`config.mk`:
```
export PLATFORM = asap7
export DESIGN_NAME = legv8_fetch_unit
export DESIGN_NICKNAME = d
export VERILOG_FILES = /design/src/rtl/legv8_pkg.sv /design/src/rtl/legv8_next_pc.sv /design/src/rtl/legv8_fetch_unit.sv
export SDC_FILE = /design/constraint.sdc
export NUM_CORES = 1
export LEC_CHECK = 0
export BUFFER_PORTS_ARGS = -buffer_cell BUFx3_ASAP7_75t_R
export CAP_MARGIN = 20
export CORE_ASPECT_RATIO = 1.2
export CORE_MARGIN = 0.5
export CORE_UTILIZATION = 55
export CORNER = TC
export DETAILED_ROUTE_END_ITERATION = 8
export PLACE_DENSITY = 0.79
export SYNTH_ARGS = -nofsm -noshare
export SYNTH_HDL_FRONTEND = slang
export SYNTH_HIERARCHICAL = 1
export SYNTH_MINIMUM_KEEP_SIZE = 0
export SYNTH_SLANG_ARGS = --single-unit
```
`constraint.sdc`:
```
# times in ps, capacitances in fF
create_clock -name clock -period 1035 [get_ports clock]
set_clock_uncertainty 10 [all_clocks]
set_input_delay 310.5 -clock clock [delete_from_list [all_inputs] [get_ports clock]]
set_output_delay 310.5 -clock clock [all_outputs]
set_load 0.5 [all_outputs]
```
`src/rtl/legv8_pkg.sv`:
```
// Shared LEGv8 types and encodings for the fetch path and its consumers.
package legv8_pkg;

  localparam int unsigned INSTR_WIDTH = 32;
  localparam int unsigned PC_SEL_W    = 2;

  typedef enum logic [PC_SEL_W-1:0] {
    PC_INC    = 2'b00,
    PC_BRANCH = 2'b01,
    PC_REG    = 2'b10,
    PC_HOLD   = 2'b11
  } pc_sel_e;

  typedef enum logic [1:0] {
    ST_RST   = 2'b00,
    ST_REQ   = 2'b01,
    ST_VALID = 2'b10
  } fetch_state_e;

endpackage

```
`src/rtl/legv8_next_pc.sv`:
```
// Combinational next-PC selection: sequential, PC-relative branch, register target, hold.
module legv8_next_pc
  import legv8_pkg::*;
#(
  parameter int unsigned ADDR_W = 64
) (
  input  logic [ADDR_W-1:0]   pc,
  input  logic [PC_SEL_W-1:0] pc_sel,
  input  logic [63:0]         branch_offset,
  input  logic [63:0]         reg_target,
  output logic [ADDR_W-1:0]   next_pc_c,
  output logic                misalign_c
);

  logic [ADDR_W-1:0] inc_pc;
  logic [ADDR_W-1:0] br_pc;
  logic [ADDR_W-1:0] reg_pc;

  // Modulo arithmetic: a negative offset wraps backward naturally.
  assign inc_pc = pc + ADDR_W'(4);
  assign br_pc  = pc + ADDR_W'(branch_offset << 2);
  assign reg_pc = ADDR_W'(reg_target) & ~ADDR_W'(3);

  always_comb begin
    next_pc_c  = pc;
    misalign_c = 1'b0;
    case (pc_sel_e'(pc_sel))
      PC_INC:    next_pc_c = inc_pc;
      PC_BRANCH: next_pc_c = br_pc;
      PC_REG: begin
        next_pc_c  = reg_pc;
        misalign_c = |reg_target[1:0];
      end
      PC_HOLD:   next_pc_c = pc;
      default:   next_pc_c = pc;
    endcase
  end

endmodule

```
`src/rtl/legv8_fetch_unit.sv`:
```
// Instruction fetch: PC register, req/ready memory read, instruction register.
module legv8_fetch_unit
  import legv8_pkg::*;
#(
  parameter int unsigned        ADDR_W   = 64,
  parameter logic [ADDR_W-1:0]  RESET_PC = '0
) (
  input  logic                   clock,
  input  logic                   reset,
  output logic [ADDR_W-1:0]      mem_addr,
  output logic                   mem_req,
  input  logic                   mem_ready,
  input  logic [INSTR_WIDTH-1:0] mem_rdata,
  input  logic                   advance,
  input  logic [PC_SEL_W-1:0]    pc_sel,
  input  logic [63:0]            branch_offset,
  input  logic [63:0]            reg_target,
  output logic [INSTR_WIDTH-1:0] instruction,
  output logic                   instr_valid,
  output logic [ADDR_W-1:0]      pc,
  output logic                   misalign
);

  fetch_state_e           state, state_nxt;
  logic [ADDR_W-1:0]      pc_nxt;
  logic [INSTR_WIDTH-1:0] instr_nxt;
  logic                   valid_nxt;
  logic                   req_nxt;
  logic                   misalign_nxt;
  logic [ADDR_W-1:0]      next_pc_c;
  logic                   misalign_c;

  legv8_next_pc #(.ADDR_W(ADDR_W)) u_next_pc (
    .pc            (pc),
    .pc_sel        (pc_sel),
    .branch_offset (branch_offset),
    .reg_target    (reg_target),
    .next_pc_c     (next_pc_c),
    .misalign_c    (misalign_c)
  );

  // The request address is the PC register itself, so it is stable while waiting.
  assign mem_addr = pc;

  always_ff @(posedge clock) begin
    if (reset) begin
      state       <= ST_RST;
      pc          <= RESET_PC;
      instruction <= '0;
      instr_valid <= 1'b0;
      mem_req     <= 1'b0;
      misalign    <= 1'b0;
    end else begin
      state       <= state_nxt;
      pc          <= pc_nxt;
      instruction <= instr_nxt;
      instr_valid <= valid_nxt;
      mem_req     <= req_nxt;
      misalign    <= misalign_nxt;
    end
  end

  // mem_req is registered from the next state so it is high exactly while in REQ.
  always_comb begin
    state_nxt    = state;
    pc_nxt       = pc;
    instr_nxt    = instruction;
    valid_nxt    = instr_valid;
    req_nxt      = 1'b0;
    misalign_nxt = misalign;
    case (state)
      ST_RST: begin
        state_nxt = ST_REQ;
        req_nxt   = 1'b1;
      end
      ST_REQ: begin
        req_nxt = 1'b1;
        if (mem_ready) begin
          instr_nxt = mem_rdata;
          valid_nxt = 1'b1;
          state_nxt = ST_VALID;
          req_nxt   = 1'b0;
        end
      end
      ST_VALID: begin
        if (advance) begin
          pc_nxt       = next_pc_c;
          valid_nxt    = 1'b0;
          state_nxt    = ST_REQ;
          req_nxt      = 1'b1;
          misalign_nxt = misalign | misalign_c;
        end
      end
      default: state_nxt = ST_RST;
    endcase
  end

endmodule

```
==> impl_metrics.csv, run 1 <==
group,metric,value,unit
yosys,ys_warn_count,33,
yosys,synth_most_common_cell,"BUFx2",
die,io_pins,329,
detailed_routing,drtAntennaViolNets,0,
timing,rsz0062_at_grt,"false",
clock_tree,path_clk_slew,24,ps
status,outcome,"complete, no violations",
cells_and_area,fin_area,275.8,µm²
setup_path,r2r_slack,402,ps
yosys,synthFlopType,"DFFHQNx1",
yosys,ys_seq_area_frac,0.1134,
yosys,yosysTopAreaCell,"DFFHQNx1",
yosys,synth.avg_cell_area,0.1079,µm²
timing,slew_headroom,0.1155,
timing,hold_viol,0,
timing,setup_viol,0,
clock_tree,cts_root_buf,"BUFx8",
yosys,yosysUniqueCellTypes,50,
placed_design,port_buffers,326,
clock_tree,htreeDepth,3,
worst_hold_path,hold_path_class,"reg2reg",
worst_hold_path,holdPathStages,2,
clock_tree,ctsResizeCount,0,
yosys,synth_commonest_cells,"BUFx2, INVx1, AO21x1",
detailed_routing,drt-initial-drc-count,707,
timing,tightestPinTransition,283.0,ps
setup_path,critPathLaunchType,"input port",
setup_path,crit_type,"in2reg",
cells_and_area,antenna-diode-count,0,
die,start_util,0.5532,
setup_path,reg2reg_from,"mem_addr[10]",
setup_path,endpoint_kind,"flop",
setup_path,crit_fanout,71,
cells_and_area,area_growth,6.168,%
placed_design,routabilityCongestion,0.6640,
placed_design,hpwl,4.914,mm
timing,fin_tns_setup,0,ps
timing,fmax,1068,MHz
clock_tree,cts_buffer_depth,2,
clock_tree,cts_made_buffers,9,
die,rows,88,
power_and_ir_drop,pwr-share-comb,0.414,
power_and_ir_drop,power_density,1337,nW/µm²
global_route,grt_pass1_wl,10.37,mm
yosys,ys_top_cells_by_area,"DFFHQNx1, OA211x2, XNOR2x2, AO21x1, BUFx2",
worst_hold_path,hp-start,"misalign",
power_and_ir_drop,power.total,0.3687,mW
yosys,async_reset_ff_frac,0,
yosys,synth_fp_nets,2574,
detailed_routing,wl,6.808,mm
worst_hold_path,min_to,"misalign",
global_route,grt_pass1_vias,20570,
run,drv_cap,0,
power_and_ir_drop,switching_share,0.3742,
yosys,synth_top_area_frac,0.1134,
timing,period_share,0.9046,
detailed_routing,drtPass1Iterations,5,
detailed_routing,vias,23080,
die,die_y,24.81,µm
yosys,synth-seq-cells,101,
setup_path,required,1081,ps
power_and_ir_drop,power.leakage,275.2,nW
power_and_ir_drop,clockPowerShare,0.248,
detailed_routing,viasPerCell,8.731,
clock_tree,clk_latency,63,ps
clock_tree,clock-sinks,101,
global_route,grt_start_max_net_pins,122,
detailed_routing,avgRoutedWirePerCell,2.575,µm
setup_path,reg2reg_to,"mem_addr[51]",
timing,fin_crit,936.2,ps
setup_path,crit_arrival,983,ps
detailed_routing,drc,0,
cells_and_area,drive_gt1_frac,0.4352,
power_and_ir_drop,p_switching,0.1380,mW
global_route,grt-ovfl-total,0,
yosys,netlist_area,259.8,µm²
power_and_ir_drop,p_int,0.2304,mW
die,core,469.6,µm²
placed_design,dp_slack,59.33,ps
timing,maxSlewViolCount,0,
clock_tree,cts_hold_buffers,0,
timing,timing.final.ws_setup,98.76,ps
placed_design,place_area,272.3,µm²
die,die_x,20.84,µm
power_and_ir_drop,power_frac_seq,0.338,
global_route,grt_usage,0.1524,
setup_path,reg2reg_depth,14,
clock_tree,cts_tree,"done",
yosys,synth_cells,2407,
die,die_area,517.0,µm²
clock_tree,postCtsSetupBuffers,0,
cells_and_area,nets,2630,
timing,timing.hold.ws,60.54,ps
power_and_ir_drop,ir_worst_vdd,0.7488,mV
==> final cells by class <==
cell class / count / area [µm²]
inverter: 236 / 10.47
clock buffer: 9 / 1.575
timing repair buffer: 342 / 30.94
multi-input combinational: 1773 / 196.3
sequential: 101 / 29.48
fill: 2556 / 193.8
clock inverter: 7 / 1.939
tap: 176 / 5.132
==> layer usage <==
metal | track usage | vias to the layer above | routed length (µm)
M2 | 0.3417 | 12350 | 2336
M1 | - | 8714 | -
M7 | 0.001190 | - | 5
M4 | 0.03324 | 255 | 774
M3 | 0.3220 | 1760 | 3428
M5 | 0.03849 | 4 | 260
M6 | 0.0001248 | 2 | 2
==> kinds of logic after synthesis <==
group | synth area share
and+or+nand+nor | 0.2973
AOI/OAI and AO/OA | 0.3641
buffers and inverters | 0.1311
adders and majority gates | 0.01341
DFF | 0.1134
xor gates and xnor gates | 0.08071
==> how the worst max path moves through the flow <==
stage / cells after the start / endpoint / slack [ps] / from
final: 15 / mem_addr[60] / 99 / pc_sel[1]
after global routing: 15 / mem_addr[60] / 103 / pc_sel[0]
after CTS: 15 / mem_addr[60] / 125 / pc_sel[0]
after detailed placement: 15 / mem_addr[60] / 59 / pc_sel[0]
after global placement: 15 / mem_addr[60] / 66 / pc_sel[0]
after floorplan: 20 / mem_addr[40] / 34 / pc_sel[0]
==> worst max-delay path, stage by stage <==
cell and delay, ps:
BUFx3 28, INVx3 42, AND2x2 55, BUFx10 44, AO21x1 60, AO22x1 41, AO221x1 52, NOR2x1 17
AO221x1 27, AOI221x1 39, AO21x1 34, OA211x2 36, OA211x2 35, OR3x1 28, OA211x2 35
==> power by group through the flow <==
stage / Combinational, mW / Sequential, mW / Clock (mW)
2_1_floorplan: 0.125 / 0.129 / 0
3_3_place_gp: 0.149 / 0.130 / 0
3_5_place_dp: 0.151 / 0.130 / 0
4_1_cts: 0.151 / 0.125 / 0.0917
5_1_grt: 0.158 / 0.125 / 0.0953
6_report: 0.153 / 0.125 / 0.0914
==> layout by cell type (no fill, tap or decap), types with 28 or more instances in the layout <==
cell,instances
BUFx3,329
INVx1,232
AO21x1,206
OA211x2,175
NAND2x1,162
OR3x1,160
AND2x2,122
XNOR2x2,117
OA21x2,102
DFFHQNx1,100
NOR2x1,82
OR4x1,68
OR2x2,64
AND3x1,56
AO32x1,44
OAI21x1,41
AOI21x1,39
AND5x1,36
AO22x1,32
AND4x1,30
OR5x1,29
OA221x2,28
==> state kept, by name, indices dropped and copies added, names as in the netlist <==
signal and flops:
instruction 32, mem_addr 64, misalign 1, state 2, instr_valid 1, mem_req 1
==> through the flow <==
step,util,cells
6_report,0.5873,2644
3_3_place_gp,0.5798,2628
2_1_floorplan,-,2407
3_5_place_dp,0.5798,2628
4_1_cts,0.5873,2644
5_1_grt,0.5873,2644
Power figures use the tool's default switching activity.
==> run 2, diff against run 1 <==
--- a/config.mk
+++ b/config.mk
@@ -11,10 +11,9 @@
 export CORE_MARGIN = 0.5
 export CORE_UTILIZATION = 55
 export CORNER = TC
+export CTS_BUF_LIST = BUFx4_ASAP7_75t_R BUFx8_ASAP7_75t_R BUFx16f_ASAP7_75t_R
 export DETAILED_ROUTE_END_ITERATION = 8
-export PLACE_DENSITY = 0.79
+export PLACE_DENSITY = 0.81
 export SYNTH_ARGS = -nofsm -noshare
 export SYNTH_HDL_FRONTEND = slang
-export SYNTH_HIERARCHICAL = 1
-export SYNTH_MINIMUM_KEEP_SIZE = 0
 export SYNTH_SLANG_ARGS = --single-unit
==> run 2 against run 1 <==
  * Sequential cell count shrank 2
  * Final cell count fell by 24%
  * Critical path type unchanged
  * Largest cell class unchanged
  * Clock power is 19% lower
  * Routed wire length down 30%
==> impl_metrics.csv, run 2 <==
group,metric,value,unit
status,outcome,"complete, no violations",
placed_design,port_buffers,322,
yosys,synth_top_area_frac,0.1497,
yosys,yosysTopAreaCell,"DFFHQNx1",
power_and_ir_drop,power_density,1527,nW/µm²
setup_path,r2r_slack,526,ps
detailed_routing,drtPass1Iterations,4,
yosys,async_reset_ff_frac,0,
cells_and_area,instances_no_fill,2020,
run,drv_cap,0,
die,start_util,0.5597,
yosys,synth_most_common_cell,"AND2x2",
timing,tightestPinTransition,272.2,ps
clock_tree,clock-sinks,99,
timing,setup_viol,0,
clock_tree,cts_tree,"done",
setup_path,startpoint,"pc_sel[0]",
cells_and_area,nets,2031,
detailed_routing,vias,16470,
clock_tree,postCtsSetupBuffers,0,
cells_and_area,area_growth,10.17,%
cells_and_area,mostFrequentLayoutCell,"BUFx3",
clock_tree,path_clk_slew,38,ps
timing,rsz0062_at_grt,"false",
detailed_routing,wl,4.749,mm
global_route,m4_usage,0.03309,
yosys,synth_commonest_cells,"AND2x2, BUFx2, AO21x1",
detailed_routing,drt-initial-drc-count,533,
setup_path,required,1080,ps
yosys,ys_seq_area_frac,0.1497,
clock_tree,clk_latency,76,ps
worst_hold_path,hold_path_class,"reg2reg",
yosys,synth_cells,1743,
placed_design,routabilityCongestion,0.5894,
detailed_routing,avgRoutedWirePerCell,2.351,µm
timing,timing.hold.ws,43.68,ps
setup_path,reg2reg_to,"mem_addr[49]",
detailed_routing,drtAntennaViolNets,0,
yosys,yosysUniqueCellTypes,41,
die,die_y,21.51,µm
setup_path,reg2reg_depth,11,
clock_tree,ctsResizeCount,0,
global_route,busiest_layer,"M2",
yosys,netlist_area,192.8,µm²
power_and_ir_drop,ir_worst_vdd,0.8275,mV
placed_design,dp_cells,2004,
setup_path,critPathLaunchType,"input port",
timing,fin_crit,834.4,ps
global_route,grt_usage,0.1438,
setup_path,reg2reg_from,"mem_addr[12]",
yosys,synthFlopType,"DFFHQNx1",
setup_path,crit_end,"mem_addr[63]",
global_route,grtUsagem2,0.3135,
timing,period_share,0.8062,
yosys,synth-seq-cells,99,
setup_path,crit_type,"in2reg",
yosys,ys_warn_count,1,
global_route,grt_pass1_wl,7.214,mm
die,rows,75,
detailed_routing,drc,0,
power_and_ir_drop,power.leakage,217.2,nW
cells_and_area,drive_gt1_frac,0.5209,
timing,maxSlewViolCount,0,
placed_design,hpwl,3.591,mm
clock_tree,cts_buffer_depth,2,
clock_tree,cts_hold_buffers,0,
die,io_pins,329,
yosys,ys_top_cells_by_area,"DFFHQNx1, XNOR2x2, AND2x2, BUFx2, OA211x2",
timing,slew_headroom,0.1494,
die,core,344.5,µm²
setup_path,crit_fanout,112,
cells_and_area,antenna-diode-count,0,
die,die_x,18.09,µm
global_route,gr-usage-m3,0.3054,
cells_and_area,largest_register_ffs,62,
clock_tree,htreeDepth,3,
yosys,synth.avg_cell_area,0.1106,µm²
power_and_ir_drop,power.total,0.3244,mW
cells_and_area,layout_common_cells,"BUFx3, AND2x2, AO21x1, XNOR2x2, OA211x2",
global_route,grt-ovfl-total,0,
timing,hold_viol,0,
clock_tree,cts_made_buffers,9,
global_route,grt_start_max_net_pins,113,
global_route,grt_pass1_vias,14900,
timing,fmax,1198,MHz
detailed_routing,viasPerCell,8.151,
setup_path,endpoint_kind,"flop",
setup_path,crit_arrival,880,ps
die,die_area,389.1,µm²
clock_tree,cts_root_buf,"BUFx4",
timing,fin_tns_setup,0,ps
## run 2: cell types whose count changed in the layout (fill, tap and decap cells not counted), moves of 42 or more
cell	before	now
OR3x1	160	27
INVx1	232	112
AND2x2	122	236
NAND2x1	162	81
OR4x1	68	10
OA21x2	102	52
OA211x2	175	126
AO21x1	206	164
## run 2: critical path: stages
cell      delay (ps)
BUFx3             27
OR2x6             60
BUFx10            64
AO32x1            91
AND2x2            33
AND2x2            24
AO221x1           31
AO21x1            23
AO21x1            32
AO221x1           39
XNOR2x2           29
AOI211x1          14
## run 2: power breakdown
group | internal [mW] | switching (mW)
combinational | 0.0689 | 0.0572
sequential | 0.119 | 0.00471
clock | 0.0223 | 0.0520
## run 2: final cells by class
cell class / count / area, µm²
Sequential cell: 99 / 28.87
Tap cell: 150 / 4.374
Timing Repair Buffer: 331 / 29.13
Tie cell: 4 / 0.1750
Multi-Input combinational cell: 1299 / 141.8
Inverter: 121 / 5.424
Fill cell: 1931 / 132.0
Clock inverter: 7 / 1.735
Clock buffer: 9 / 0.9185
## run 2: cell families after synthesis
logic type,count (synthesis),synth area share
XOR/XNOR,141,0.1179
AO/OA/AOI/OAI,592,0.3488
other,1,0.0002269
flip-flops,99,0.1497
buffers and inverters,344,0.1147
adder cells (fa/ha/maj),34,0.02314
AND/OR/NAND/NOR,532,0.2455
## run 2: how the worst min path moves through the flow
stage | from | end | slack, ps | cells after the start
final | misalign | misalign | 44 | 1
after global routing | misalign | misalign | 46 | 1
after CTS | misalign | misalign | 44 | 1
after detailed placement | misalign | misalign | 45 | 1
after global placement | misalign | misalign | 43 | 1
after floorplan | misalign | misalign | 42 | 1
## run 2: metal layers
layer	up-vias	routed length, µm
M1	6285	-
M6	0	0
M7	-	0
M4	204	540
M2	8744	1612
M3	1233	2387
M5	0	208
## run 2: through the flow
step	cell area [µm²]	utilization	worst slack, ps
floorplan	192.9	-	321.9
global placement	209.8	0.6090	182.1
detailed placement	209.8	0.6090	178.1
CTS	212.4	0.6167	261.1
global route	212.4	0.6167	219.0
finish	212.4	0.6167	200.6
